--- src/rtl/thor2022_pte_writeback.sv ---
`default_nettype none
// ============================================================================
//  Module      : thor2022_pte_writeback
//  Description : Page-table-entry write-back queue. Buffers modified 256-bit
//                PTEs evicted from the TLB and writes each one to memory as
//                two 128-bit classic-Wishbone write beats (low half first).
//                A pending entry with the same 32-byte line address is
//                updated in place instead of taking a new slot.
//  Revision    : 1.0 - initial release
// ============================================================================
module thor2022_pte_writeback #(
    parameter int DEPTH = 4,
    parameter int AWID  = 32
) (
    input  logic            clk_i,
    input  logic            rst_ni,
    input  logic            req_i,
    output logic            rdy_o,
    input  logic [AWID-1:0] adr_i,
    input  logic [255:0]    pte_i,
    output logic            cyc_o,
    output logic            stb_o,
    output logic            we_o,
    output logic [15:0]     sel_o,
    output logic [AWID-1:0] adr_o,
    output logic [127:0]    dat_o,
    input  logic            ack_i,
    input  logic            err_i,
    output logic            busy_o,
    output logic [4:0]      count_o,
    output logic            err_o,
    output logic [AWID-1:0] err_adr_o
);

    localparam int         PW      = (DEPTH > 1) ? $clog2(DEPTH) : 1;
    localparam int         TW      = AWID - 5;
    localparam logic [4:0] C_DEPTH = 5'(DEPTH);

    localparam logic [1:0] C_IDLE = 2'd0;
    localparam logic [1:0] C_LO   = 2'd1;
    localparam logic [1:0] C_HI   = 2'd2;
    localparam logic [1:0] C_GAP  = 2'd3;

    // Queue storage: line address (bits [AWID-1:5]) and PTE image per slot
    logic [TW-1:0]   tag_q [DEPTH];
    logic [255:0]    pte_q [DEPTH];

    logic [PW-1:0]   head_q, head_d;
    logic [PW-1:0]   tail_q, tail_d;
    logic [4:0]      count_q, count_d;
    logic [1:0]      state_q, state_d;
    logic            err_q, err_d;
    logic [AWID-1:0] err_adr_q, err_adr_d;

    logic            w_inflight;
    logic            w_hit;
    logic [PW-1:0]   w_hit_idx;
    logic            w_acc;
    logic            w_push;
    logic            w_coal;
    logic            w_err;
    logic            w_pop;
    logic            w_unused;

    // Byte offset within the 32-byte PTE line is irrelevant to the queue
    assign w_unused   = ^adr_i[4:0];

    assign w_inflight = (state_q == C_LO) || (state_q == C_HI);

    // Coalesce search: scan from oldest to youngest so the youngest match wins;
    // the head is excluded while its beats are on the bus
    always_comb begin
        w_hit     = 1'b0;
        w_hit_idx = '0;
        for (int k = 0; k < DEPTH; k++) begin
            if ((5'(k) < count_q) &&
                (tag_q[head_q + PW'(k)] == adr_i[AWID-1:5]) &&
                !((k == 0) && w_inflight)) begin
                w_hit     = 1'b1;
                w_hit_idx = head_q + PW'(k);
            end
        end
    end

    assign rdy_o  = (count_q < C_DEPTH) | w_hit;
    assign w_acc  = req_i & rdy_o;
    assign w_push = w_acc & ~w_hit;
    assign w_coal = w_acc & w_hit;
    assign w_err  = w_inflight & err_i;
    assign w_pop  = w_err | ((state_q == C_HI) & ack_i);

    // Queue pointer, occupancy and error-report next-state values
    always_comb begin
        head_d    = head_q + PW'(w_pop);
        tail_d    = tail_q + PW'(w_push);
        count_d   = count_q + 5'(w_push) - 5'(w_pop);
        err_d     = w_err;
        err_adr_d = w_err ? {tag_q[head_q], 5'b0} : err_adr_q;
    end

    // Control and status registers with synchronous active-low reset
    always_ff @(posedge clk_i) begin
        if (!rst_ni) begin
            state_q   <= C_IDLE;
            head_q    <= '0;
            tail_q    <= '0;
            count_q   <= '0;
            err_q     <= 1'b0;
            err_adr_q <= '0;
        end else begin
            state_q   <= state_d;
            head_q    <= head_d;
            tail_q    <= tail_d;
            count_q   <= count_d;
            err_q     <= err_d;
            err_adr_q <= err_adr_d;
        end
    end

    // Slot storage: new entries at the tail, coalesced data into the matched slot
    always_ff @(posedge clk_i) begin
        if (w_push) begin
            tag_q[tail_q] <= adr_i[AWID-1:5];
            pte_q[tail_q] <= pte_i;
        end else if (w_coal) begin
            pte_q[w_hit_idx] <= pte_i;
        end
    end

    // Bus sequencer next state: two beats, then one idle cycle to release the bus
    always_comb begin
        state_d = state_q;
        case (state_q)
            C_IDLE: if (count_q != 5'd0) state_d = C_LO;
            C_LO: begin
                if (err_i)      state_d = C_GAP;
                else if (ack_i) state_d = C_HI;
            end
            C_HI:   if (err_i || ack_i) state_d = C_GAP;
            default: state_d = C_IDLE;
        endcase
    end

    // Bus outputs decoded from the sequencer state and the head entry
    always_comb begin
        cyc_o = 1'b0;
        stb_o = 1'b0;
        we_o  = 1'b0;
        sel_o = 16'h0000;
        adr_o = '0;
        dat_o = '0;
        case (state_q)
            C_LO: begin
                cyc_o = 1'b1;
                stb_o = 1'b1;
                we_o  = 1'b1;
                sel_o = 16'hFFFF;
                adr_o = {tag_q[head_q], 5'b00000};
                dat_o = pte_q[head_q][127:0];
            end
            C_HI: begin
                cyc_o = 1'b1;
                stb_o = 1'b1;
                we_o  = 1'b1;
                sel_o = 16'hFFFF;
                adr_o = {tag_q[head_q], 5'b10000};
                dat_o = pte_q[head_q][255:128];
            end
            default: ;
        endcase
    end

    assign count_o   = count_q;
    assign busy_o    = (count_q != 5'd0) | cyc_o;
    assign err_o     = err_q;
    assign err_adr_o = err_adr_q;

endmodule
`default_nettype wire

--- config.mk ---
export PLATFORM = asap7
export DESIGN_NAME = thor2022_pte_writeback
export DESIGN_NICKNAME = d
export VERILOG_FILES = /design/src/rtl/thor2022_pte_writeback.sv
export SDC_FILE = /design/constraint.sdc
export NUM_CORES = 1
export LEC_CHECK = 0
export ABC_AREA = 1
export BUFFER_PORTS_ARGS = -buffer_cell BUFx2_ASAP7_75t_R
export CAP_MARGIN = 15
export CORE_MARGIN = 1
export CORE_UTILIZATION = 61
export CORNER = BC
export CTS_BUF_LIST = BUFx4_ASAP7_75t_R BUFx8_ASAP7_75t_R
export DETAILED_ROUTE_END_ITERATION = 12
export PLACE_DENSITY = 0.82
export SETUP_SLACK_MARGIN = 40.0
export SLEW_MARGIN = 10
export SYNTH_ARGS = -nofsm -noshare
export SYNTH_HDL_FRONTEND = slang
export SYNTH_SLANG_ARGS = --single-unit
--- constraint.sdc ---
# times in ps, capacitances in fF
create_clock -name clk_i -period 685 [get_ports clk_i]
set_clock_uncertainty 5 [all_clocks]
set_input_delay 34.25 -clock clk_i [delete_from_list [all_inputs] [get_ports clk_i]]
set_output_delay 34.25 -clock clk_i [all_outputs]
set_load 0.5 [all_outputs]
* After elaboration in Yosys (flattened, before gate mapping)
Memories as Yosys holds them, arrays and structs flattened. A register that Yosys moved wholly into a read port is not among the register bits.
Cells that the tools add are included.
** Storage, ports and cells
- Flip-flop bits (word level) :: 39
- Bits in latches :: 0
- Bits in writable memories :: 1132
- Bits in read-only memories :: 0
- Bits of input ports :: 293
- Output and inout bits :: 219
- Word-level logic and storage cells :: 78
- Memories :: 2
** Operators by class
- Add/sub/neg operators :: 7
- Multipliers :: 0
- Divide/modulo/power cells :: 0
- Magnitude comparators :: 5
- Equality and inequality tests :: 9
- Shifts and indexed selects :: 0
- Multiplexer cells :: 27
- Bitwise operators :: 9
- Reductions and logical operators :: 13
** Memories
- pte_q :: depth 4, width 256, read ports 1, clocked after Yosys merged registers in 1, write ports 1, line 46 : logic [255:0] pte_q [DEPTH];
- tag_q :: depth 4, width 27, read ports 4, clocked after Yosys merged registers in 1, write ports 1, line 45 : logic [TW-1:0] tag_q [DEPTH];
** Operator list (count)
- 256-bit two-way mux :: 1
- 128-bit case mux with 2 select lines :: 1
- 256-bit OR reduction :: 1
- 27-bit == test :: 4
- 32-bit case mux with 2 select lines :: 1
- 2-bit two-way mux :: 11
- 16-bit two-way mux :: 1
- 1-bit two-way mux :: 11
- 1-bit by 5-bit less-than comparator with 1-bit output, first input constant :: 2
- 2-bit by 5-bit less-than comparator with 1-bit output, first input constant :: 2
- 2-bit case mux with 3 select lines :: 1
- 5-bit by 1-bit adder with 5-bit output :: 1
- 1-bit AND :: 5
- 1-bit logical AND :: 5
- 5-bit by 3-bit less-than comparator with 1-bit output, second input constant :: 1
- 5-bit nonzero test :: 1
- 5-bit by 1-bit subtractor with 5-bit output :: 1
- 2-bit by 1-bit adder with 2-bit output :: 2
- 2-bit adder, second input constant :: 2
- 3-bit != test, second input constant :: 1
- 1-bit OR :: 3
- 3-bit AND reduction :: 1
- 2-bit by 1-bit adder with 2-bit output, second input constant :: 1
- 2-bit by 1-bit == test with 1-bit output, second input constant :: 1
- 8 further kinds :: 9

* Logic depth before layout (Yosys ltp)
Gate-level depths: netlist of run 1.
- Word-level depth :: 16
- Gate-level depth with buffers :: 26
- Depth with buffers taken out :: 24

* Worst setup path before layout of run 1
No wires, ideal clock.
- Path type :: register to register
- Start point :: reg head_q[0]
- End point :: reg count_q[4], in the netlist count_o[4]
- Arrival :: 412.3 ps
- Required time :: 665.0 ps
- Slack :: 252.7 ps
- Cell stages (with the launch flop) :: 25
- Path buffers :: 4
- Period minus slack after synthesis :: 432.3 ps
- Cell sequence :: DFFHQNx1 > BUFx6f > BUFx6f > BUFx3 > BUFx3 > NOR2x1 > OAI21x1 > AOI21x1 > INVx1 > AND3x1 > NAND2x1 > NOR3x1 > NAND2x1 > NAND2x1 > NOR2x1 > NAND3x1 > NAND2x1 > INVx1 > NOR2x1 > NOR2x1 > FAx1 > OR2x2 > OA22x2 > AOI21x1 > OA21x2
** On the way
- Word-level cells in the longest chain between the ends :: 12
- Elaborated cells between the ends (all ways) :: 19
- Classes of those cells :: add/sub (5); eq/ne (3); mux (3); bitwise (4); reduce/logical (3); memory (1)
** Ends and longest elaborated chain
- start: declaration :: line 48 : logic [PW-1:0] head_q, head_d;
- start signal: assignment :: line 105 : head_q <= '0;
- start signal: assignment :: line 112 : head_q <= head_d;
- 2-bit by 1-bit adder with 2-bit output :: line 77 : (tag_q[head_q + PW'(k)] == adr_i[AWID-1:5]) &&
- memory read 4 x 27 bit (*)
- 27-bit == test :: line 77
- 1-bit logical AND :: line 76 : if ((5'(k) < count_q) &&
- 1-bit two-way mux (2 in series) :: line 76
- 1-bit two-way mux (*) :: line 76
- 1-bit OR :: line 85 : assign rdy_o = (count_q < C_DEPTH) | w_hit;
- 1-bit AND :: line 86 : assign w_acc = req_i & rdy_o;
- 1-bit AND (*) :: line 87 : assign w_push = w_acc & ~w_hit;
- 5-bit by 1-bit adder with 5-bit output (*) :: line 96 : count_d = count_q + 5'(w_push) - 5'(w_pop);
- 5-bit by 1-bit subtractor with 5-bit output (*) :: line 96
- end signal: assignment :: line 114 : count_q <= count_d;
- end: declaration :: line 50 : logic [4:0] count_q, count_d;
Every way passes the cells marked *; elsewhere a longest branch is shown, timed or not.
A chain may end at the register's enable or synchronous reset.

* Final worst setup path of run 1
- Start point :: reg head_q[0]
- End point :: mem pte_q[1][71]
** On the way
- Word-level cells in the longest chain between the ends :: 15
- Elaborated cells between the ends (all ways) :: 30
- Classes of those cells :: add/sub (3); eq/ne (3); mux (14); bitwise (5); reduce/logical (4); memory (1)
** Ends and longest elaborated chain
- 2-bit by 1-bit adder with 2-bit output :: line 77, 80
- memory read 4 x 27 bit
- 27-bit == test :: line 77
- 1-bit logical AND :: line 76
- 1-bit two-way mux (3 in series) :: line 76
- 1-bit OR :: line 85
- 1-bit AND :: line 86
- 1-bit AND :: line 88 : assign w_coal = w_acc & w_hit;
- 1-bit two-way mux :: line 125 : end else if (w_coal) begin
- 1-bit two-way mux :: line 122 : if (w_push) begin
- 1-bit two-way mux (implied by the code) :: line 126 : pte_q[w_hit_idx] <= pte_i;
- 256-bit OR reduction (no source line)
- 2-bit two-way mux (no source line) / 1-bit two-way mux (equally long branches)
- end: declaration :: line 46
Several ways; a longest one is shown, not always the timed one.

==> results of run 1 <==
metrics by stage:
step | power (mW) | hold slack (ps) | std cells | util [%] | setup slack (ps)
global route | 17.3 | 3.29 | 11606 | 69.7 | 41.1
detailed placement | 13.8 | 36.6 | 9767 | 61.5 | 82.1
floorplan | 12.7 | 35.7 | 9623 | - | 253
global placement | 13.7 | 36.3 | 9765 | 61.5 | 88.8
CTS | 16.6 | 0.0753 | 11601 | 69.6 | 56.7
finish | 16.8 | 11.1 | 11606 | 69.7 | 14.9
Yosys cell counts, types with 21 or more instances:
master	n
XOR2x2	21
BUFx6f	30
OA21x2	142
NAND2x1	1761
NOR2x1	626
INVx1	1303
OAI21x1	1300
AO221x1	128
BUFx3	212
BUFx4f	47
AOI21x1	338
DFFHQNx1	1171
NAND3x1	1054
BUFx2	739
AO22x1	384
AND2x2	34
AO21x1	260
sequential cells by signal, indices dropped and copies added, names as in the netlist:
signal,cells
count_o,5
err_adr_o,27
err_o,1
head_q,2
pte_q,1024
state_q,2
tag_q,108
tail_q,2
tightest hold or removal path, cell delays in order:
cell and delay [ps]:
BUFx2 10, BUFx2 12, BUFx2 12, BUFx2 12, BUFx2 18, NAND3x1 12
NAND2x1 6
report_power, final:
part,internal [mW],leakage [nW],switching (mW)
registers,4.74,186,0.480
logic,3.40,606,5.84
clock network,1.36,32.5,1.02
total,9.50,825,7.34
per-layer routing:
| metal | part of all wire (%) | track usage (%) | vias up |
|---|---|---|---|
| M1 | - | - | 33811 |
| M7 | 0 | 0.00262 | - |
| M5 | 4.4 | 4.80 | 8 |
| M2 | 31 | 36.9 | 49088 |
| M6 | 0.017 | 0.0174 | 0 |
| M4 | 14 | 3.99 | 979 |
| M3 | 51 | 36.0 | 7490 |
area by class of cell:
cell class,count,area (um2)
flip-flops and latches,1171,342
well taps,403,11.8
tie cells,9,0.394
clock buffers,231,36.5
clock inverters,28,2.58
multi-input cells,6084,687
fillers,7665,577
repair buffers,2373,188
repair inverters,1,0.0875
inverters,1306,57.3
cells in the final DEF, fill, tap and decap left out, drive strengths merged:
master,instances
DFFHQN,1171
XOR2,21
BUF,2604
FA,1
AO221,128
OR2,2
OA211,6
OAI21,1300
NAND3,1054
NOR2,626
AND3,9
CKINVDC,2
TIELO,9
AO21,260
OA21,142
INV,1333
AOI21,338
OA22,1
NAND2,1770
XNOR2,1
NOR3,7
AO22,384
AND2,34
how the worst min path moves through the flow:
stage	startpoint	end	slack (ps)
final	pte_i[70]	pte_q[1][70]	11
after global routing	pte_i[179]	pte_q[1][179]	3
after CTS	pte_i[231]	pte_q[2][231]	0.08
after detailed placement	pte_q[2][79]	pte_q[2][79]	37
after global placement	pte_q[2][35]	pte_q[2][35]	36
after floorplan	pte_q[1][128]	pte_q[1][128]	36
kinds of logic (layout without fill, tap and decap cells):
family / count (synthesis) / count (layout) / synth area share (%)
compound gates: 2559 / 2559 / 25.5
xor+xnor: 22 / 22 / 0.302
fa+ha+maj: 1 / 1 / 0.0174
buf+inv: 2359 / 3939 / 12.2
flops: 1171 / 1171 / 29.2
other cells: 1 / 9 / 0.00374
simple gates: 3502 / 3502 / 32.8
timing repair:
| action | in CTS | in global routing |
|---|---|---|
| hold buffers | 1575 | 0 |
| resized for setup | 0 | 4 |
| hold endpoints to repair | 1112 | 0 |
| endpoints found under the setup margin | 0 | 161 |
| setup buffers | 0 | 3 |
==> flow_summary.ini, run 1 <==
[status]
outcome = complete, no violations

[logic_synthesis]
synth_top_area_share_pct = 29.2
syn-cell-area_um2 = 1170
syn_inst = 9615
synth_seq_cells = 1171
async_flop_share_pct = 0
synth_area_leader_cell = DFFHQNx1
synth.area.top_cells = DFFHQNx1, NAND3x1, NAND2x1
synth.avg_cell_area_um2 = 0.122
synth_ff_type = DFFHQNx1
ys_types = 29
seq_area_frac_synth_pct = 29.2
synth_warnings = 1

[clock_network]
clkTransAtPathRegs_ps = 13
htree_levels = 4
clk_latency_ps = 89
cts.path.max_buffers = 3
cts_tree = built
root_buffer = BUFx8
cts_buffers = 144
clock-sinks = 1171

[critical_path]
cp_slowest_stage_delay_ps = 84
r2r_slack_ps = 15
reg2reg_to = pte_q[1][71]
path_delay_family = simple AND/OR/NAND/NOR gates
worstPathArrival_ps = 749
cp-endpoint = pte_q[1][71]
setup.worst_path.end_class = flip-flop
rr_worst_depth = 20
required_ps = 763
worstSetupPathType = reg -> reg
crit_top_cell = NAND2x1
path_buf_inv = 5
critPathLaunch = head_q[0]
cp-start-kind = flip-flop
cp.depth = 20
cp_max_fo = 76
critPathSlowestCell = DFFHQNx3
path_cells = BUFx6f, NAND2x1, INVx1, OAI21x1, NAND2x1, XOR2x2, NOR2x1, NAND3x1, NOR2x1, NAND2x1, OAI21x1, OAI21x1, NOR2x1, NAND2x1, NAND2x2, BUFx24, NAND3x1, BUFx2, NAND2x1, BUFx2
rr_startpoint = head_q[0]

[final_layout]
drive_gt1_share_pct = 25.5
synthToLayoutAreaGrowth_pct = 13.2
antenna_cells = 0
layout.nets = 11384
final_cell_area_um2 = 1320

[placement]
gp_congestion = 0.619
placed_area_um2 = 1170
dpl.hpwl_um = 18500
portBuffers = 497

[route]
drt_iter0_drc = 1992
wire_per_inst_um = 2.60
final_antenna_net_count = 0
wirelength_um = 30200
dr_wl_m3_um = 15400
via_count = 91376
wl_m2_um = 9220
wl_m4_um = 4170
via_per_inst = 7.87
drt_first_pass_iters = 5
drc = 0

[global_routing]
grt_pass1_vias = 84439
grt_max_degree = 97
grt.total_usage_pct = 16.8
grt_pass1_wl_um = 45800
overflow = 0

[timing]
clock.fmax_mhz = 1490
setup_tns_ps = 0
finalCriticalPeriod_ps = 670
relSlewSlack_pct = 4.00
tightest_slew_ps = 307
hold_violations = 0
rsz0062_at_grt = false
final_max_slew_viol_count = 0
setup_viol = 0
post-route-period-util_pct = 97.8

[floorplan]
dieArea_um2 = 2100
fp.dieH_um = 45.8
core_um2 = 1900
rows = 161
start_util_pct = 61.5
ios = 512
die_x_um = 45.8

[worst_hold_path]
worst_hold_path_type = in -> reg
holdPathStages = 7

[flow_run]
maxCapViolCount = 0

[power_and_ir_drop]
irDropWorstVdd_uv = 4810
p_leak_nw = 825
power.density_nw_per_um2 = 12700
No activity file was read; power rests on OpenSTA's default activity.
==> inputs of run 2 (changes only) <==
Settings changed: ABC_AREA 1 to unset.
==> run 2 against run 1 <==
Net effect:
- sequential cell count unchanged
- setup slack improved by 17 ps
- cell area decreased by 22%
- sequential share of layout area increased by 7.4 points
- clock power is 7% lower
- utilization up 2.3 points
- maximum frequency increased by 2.5%
- register-to-register slack better by 17 ps
- cell count decreased by 22%
- combinational power down 12%
- worst hold slack lost 1.4 ps
- via count is 24% lower
==> flow_summary.ini, run 2 <==
[route]
drt_first_pass_iters = 4
drt_iter0_drc = 1540
top_layer_used = M6
via_per_inst = 7.69
via_count = 69367
wire_per_inst_um = 2.39
wl_m2_um = 7100
drc = 0
wl_m4_um = 2840
wirelength_um = 21500
final_antenna_net_count = 0
dr_wl_m3_um = 10800

[critical_path]
cp_max_fo = 62
required_ps = 750
worstSetupPathType = reg -> reg
worstPathArrival_ps = 719
cp-start-kind = flip-flop
setup.worst_path.end_class = flip-flop

[status]
outcome = complete, no violations

[clock_network]
clkTransAtPathRegs_ps = 13
cts_tree = built
clk_latency_ps = 82
clock-sinks = 1171
cts.path.max_buffers = 3
htree_levels = 4
root_buffer = BUFx8
post-cts-setup-buffers = 0
cts_buffers = 137

[power_and_ir_drop]
p_sw_share_pct = 33.4
pwr-share-clk_pct = 13.7
seqPwrFrac_pct = 36.5
irDropWorstVdd_uv = 7110
power.density_nw_per_um2 = 15800
intPower_mw = 10.8
p_switching_mw = 5.43
p_leak_nw = 688
pwr-share-comb_pct = 49.8

[timing]
setup_viol = 0
relSlewSlack_pct = 2.64
tightest_slew_ps = 312
finalCriticalPeriod_ps = 654
final_max_slew_viol_count = 0
post-route-period-util_pct = 95.4
fin_ws_ps = 31.4
hold_violations = 0
setup_tns_ps = 0
clock.fmax_mhz = 1530
rsz0062_at_grt = false

[logic_synthesis]
seq_area_frac_synth_pct = 38.8
async_flop_share_pct = 0
yosysMostFrequentCell = NAND2x1
synth_seq_cells = 1171
ys_types = 41
synth.area.top_cells = DFFHQNx1, NAND2x1, OA21x2
synth_ff_type = DFFHQNx1
syn-cell-area_um2 = 880
synth.avg_cell_area_um2 = 0.126
ys_top_cells_by_count = NAND2x1, OA21x2, DFFHQNx1, AO21x1, INVx1
synth_warnings = 1
synth_area_leader_cell = DFFHQNx1
syn_inst = 6986
synth_top_area_share_pct = 38.8

[floorplan]
dieArea_um2 = 1600
ios = 512
core_um2 = 1430
die_x_um = 40.0
fp.dieH_um = 40.0
rows = 140
start_util_pct = 61.4

[global_routing]
grt_max_degree = 151
overflow = 0
grt_pass1_wl_um = 33000
grt_pass1_vias = 63328
grt.total_usage_pct = 15.6

[final_layout]
final_common_cell = BUFx2
final_cells = 9026
final_cell_mix = BUFx2, NAND2x1, OA21x2
drive_gt1_share_pct = 50.1
regMostFlops = pte_q
layout.nets = 8872
largest_reg_flops = 1024
synthToLayoutAreaGrowth_pct = 17.2
antenna_cells = 0

[placement]
dpl.hpwl_um = 12800
dp_slack_ps = 87.5
place_inst = 7389
gp_congestion = 0.694
portBuffers = 497

[worst_hold_path]
worst_hold_path_type = in -> reg

[flow_run]
maxCapViolCount = 0
## run 2: final cells by class
class,count,area [um2]
multi-input cells,4735,466
fillers,6204,402
flip-flops and latches,1171,342
repair buffers,2027,155
clock buffers,217,34.3
inverters,497,21.8
well taps,351,10.2
clock inverters,19,1.57
tie cells,9,0.394
## run 2: logic make-up (layout without fill, tap and decap cells)
logic type,count (synthesis),in the layout,share of synthesized area (%)
other,1,9,0.00497
DFF,1171,1171,38.8
and+or+nand+nor,2167,2167,21.9
AOI/OAI and AO/OA,2503,2503,29.9
adders and majority gates,1,1,0.0232
xor gates and xnor gates,64,64,1.17
buffers and inverters,1079,2760,8.20
## run 2: layer usage
| metal | up-vias | GRT usage, % |
|---|---|---|
| M7 | - | 0 |
| M6 | 0 | 0 |
| M5 | 9 | 3.80 |
| M4 | 732 | 4.44 |
| M3 | 5178 | 32.9 |
| M2 | 36892 | 34.8 |
| M1 | 26556 | - |
## run 2: power by group through the flow
stage / sequential (mW) / clock [mW] / combinational (mW)
finish: 5.93 / 2.22 / 8.10
CTS: 5.90 / 2.22 / 7.92
detailed placement: 5.99 / 0 / 7.39
global placement: 5.97 / 0 / 7.33
floorplan: 5.90 / 0 / 6.53
global route: 5.99 / 2.31 / 8.37
## run 2: metrics by stage
stage / instance area (um2) / utilization [%] / power, mW / hold WS (ps)
2_1_floorplan: 880 / - / 12.4 / 32.8
3_5_place_dp: 892 / 62.3 / 13.4 / 38.6
5_1_grt: 1030 / 71.9 / 16.7 / 2.11
6_report: 1030 / 71.9 / 16.3 / 9.74
4_1_cts: 1030 / 71.9 / 16.0 / 0.260
3_3_place_gp: 892 / 62.3 / 13.3 / 38.5
## run 2: what timing repair did
action                                   CTS  global route
hold buffers                            1400             0
endpoints found under the setup margin     0             4
endpoints found under the hold margin   1171             0
resized for setup                          0             1
## run 2: worst paths after layout
check,from,end,slack (ps),cells after the start
max,head_q[1],pte_q[1][90],31,15
min,pte_i[205],pte_q[2][205],10,5
min reg2reg,pte_q[2][83],pte_q[2][83],39,2
max reg2reg,head_q[1],pte_q[1][90],31,15
## run 2: worst max-delay path: stages, from the launching register on
cell      delay (ps)
DFFHQNx3          76
INVx4             39
BUFx6f            34
AO21x1            40
AND2x2            23
OR4x1             30
OR5x1             37
OR3x1             34
OA211x2           32
OA21x2            18
OR5x1             33
AO22x2            38
BUFx6f            29
NAND2x1           33
OA21x2            20
BUFx2             14
==> inputs of run 3 (changes only) <==
Clock period 685 ps to 770 ps, I/O delays scaled along.
==> run 3 against run 2 <==
Net effect:
- routed wire length fell by 1.2%
- setup slack gained 4.9 ps
- clock-buffer cell count grew 6
- largest power group unchanged
==> flow_summary.ini, run 3 (synthesized netlist as in run 2, its figures left out) <==
[floorplan]
die_x_um = 40.0
fp.dieH_um = 40.0
dieArea_um2 = 1600
rows = 140
ios = 512
core_um2 = 1430
start_util_pct = 61.4

[global_routing]
grt_pass1_wl_um = 32900
grt.total_usage_pct = 15.5
grt_max_degree = 145
grt_pass1_vias = 63216
overflow = 0

[critical_path]
rr_worst_depth = 14
reg2reg_to = pte_q[0][189]
path_cells = INVx4, NOR2x1, AND2x2, OR5x1, OR4x1, OR5x1, OA211x2, OA211x2, OR4x1, AO22x2, BUFx24, NAND2x1, OA21x2, BUFx2
setup.worst_path.end_class = flip-flop
path_buf_inv = 3
cp_slowest_stage_delay_ps = 83
required_ps = 836
cp-start-kind = flip-flop
cp_max_fo = 84
critPathSlowestCell = DFFHQNx3
rr_startpoint = head_q[0]
worstPathArrival_ps = 800
critPathLaunch = head_q[0]
cp.depth = 14
r2r_slack_ps = 36
path_delay_family = simple AND/OR/NAND/NOR gates
worstSetupPathType = reg -> reg

[final_layout]
regMostFlops = pte_q
final_cells = 8946
largest_reg_flops = 1024
antenna_cells = 0
final_cell_mix = BUFx2, NAND2x1, OA21x2
layout.nets = 8787
final_common_cell = BUFx2
drive_gt1_share_pct = 49.7
final_util_pct = 71.5
synthToLayoutAreaGrowth_pct = 16.5
final_cell_area_um2 = 1020
fill_cells = 6271

[timing]
setup_viol = 0
hold_violations = 0
finalCriticalPeriod_ps = 734
whs_ps = 10.7
tightest_slew_ps = 277
relSlewSlack_pct = 13.4
setup_tns_ps = 0
rsz0062_at_grt = false
post-route-period-util_pct = 95.3
final_max_slew_viol_count = 0
clock.fmax_mhz = 1360
fin_ws_ps = 36.4

[route]
via_count = 68829
wire_per_inst_um = 2.38
dr_wl_m3_um = 10400
final_antenna_net_count = 0
drt_iter0_drc = 1502
drc = 0
drt_first_pass_iters = 6
wl_m4_um = 2900
wirelength_um = 21300
wl_m2_um = 7140
via_per_inst = 7.69

[clock_network]
root_buffer = BUFx8
clk_latency_ps = 82
htree_levels = 4
clock-sinks = 1171
clkTransAtPathRegs_ps = 12
cts.path.max_buffers = 3
cts_buffers = 138
cts_tree = built
post-cts-setup-buffers = 0

[power_and_ir_drop]
p_leak_nw = 681
intPower_mw = 9.66
pwr-share-clk_pct = 14.0
finalPower_mw = 14.5
irDropWorstVdd_uv = 6750
pwr-share-comb_pct = 49.6
seqPwrFrac_pct = 36.4
power.density_nw_per_um2 = 14100
p_switching_mw = 4.83
p_sw_share_pct = 33.4

[flow_run]
maxCapViolCount = 0

[placement]
dpl.hpwl_um = 12500
portBuffers = 497
placed_area_um2 = 887
dp_slack_ps = 114
gp_congestion = 0.671
place_inst = 7349

[worst_hold_path]
worstHoldStart = pte_i[213]
holdPathStages = 5
worst_hold_path_type = in -> reg
whs_endpoint = pte_q[3][213]

[status]
outcome = complete, no violations
run 3: cell types whose count changed in the layout (fill, tap and decap cells not counted), moves of 2 or more:
cell     delta
BUFx4       +2
INVx6       +4
BUFx2      -49
BUFx3      -22
BUFx8       +4
BUFx16f     +3
INVx2       -5
BUFx6f     -17
run 3: layout make-up:
| cell class | count | area (um2) | share of cell area [%] |
|---|---|---|---|
| multi-input combinational | 4735 | 466 | 45.5 |
| clock buffer | 223 | 35.2 | 3.44 |
| tie | 9 | 0.394 | 0.0384 |
| inverter | 497 | 21.8 | 2.13 |
| clock inverter | 19 | 2.08 | 0.204 |
| sequential | 1171 | 342 | 33.3 |
| tap | 351 | 10.2 | 0.999 |
| timing repair buffer | 1941 | 147 | 14.4 |
run 3: power by group through the flow:
stage / logic [mW] / clock network, mW / registers [mW]
2_1_floorplan: 5.81 / 0 / 5.25
3_3_place_gp: 6.50 / 0 / 5.32
3_5_place_dp: 6.55 / 0 / 5.34
4_1_cts: 7.02 / 2.03 / 5.26
5_1_grt: 7.43 / 2.10 / 5.34
6_report: 7.18 / 2.03 / 5.28
run 3: timing repair:
action | CTS | global route
endpoints found under the hold margin | 1143 | 0
setup endpoints to repair | 0 | 20
resized for setup | 0 | 1
hold buffers | 1351 | 0
run 3: routing by layer:
metal | track usage, % | vias up | part of all wire (%)
M1 | - | 26391 | -
M2 | 35.3 | 36386 | 34
M3 | 31.8 | 5263 | 49
M4 | 4.54 | 763 | 14
M5 | 4.11 | 20 | 4.0
M6 | 0 | 6 | 0.033
M7 | 0.0344 | - | 0.023
run 3: worst max path at each step:
stage	end	slack, ps
after floorplan	count_o[2]	333
after global placement	pte_q[1][39]	120
after detailed placement	pte_q[1][43]	114
after CTS	pte_q[0][55]	106
after global routing	pte_q[0][55]	42
final	pte_q[0][189]	36
run 3: worst min-delay path, delay by kind of cell:
kind                   cells  cell delay, ps
AOI/OAI and AO/OA          1              17
buffers and inverters      4              51
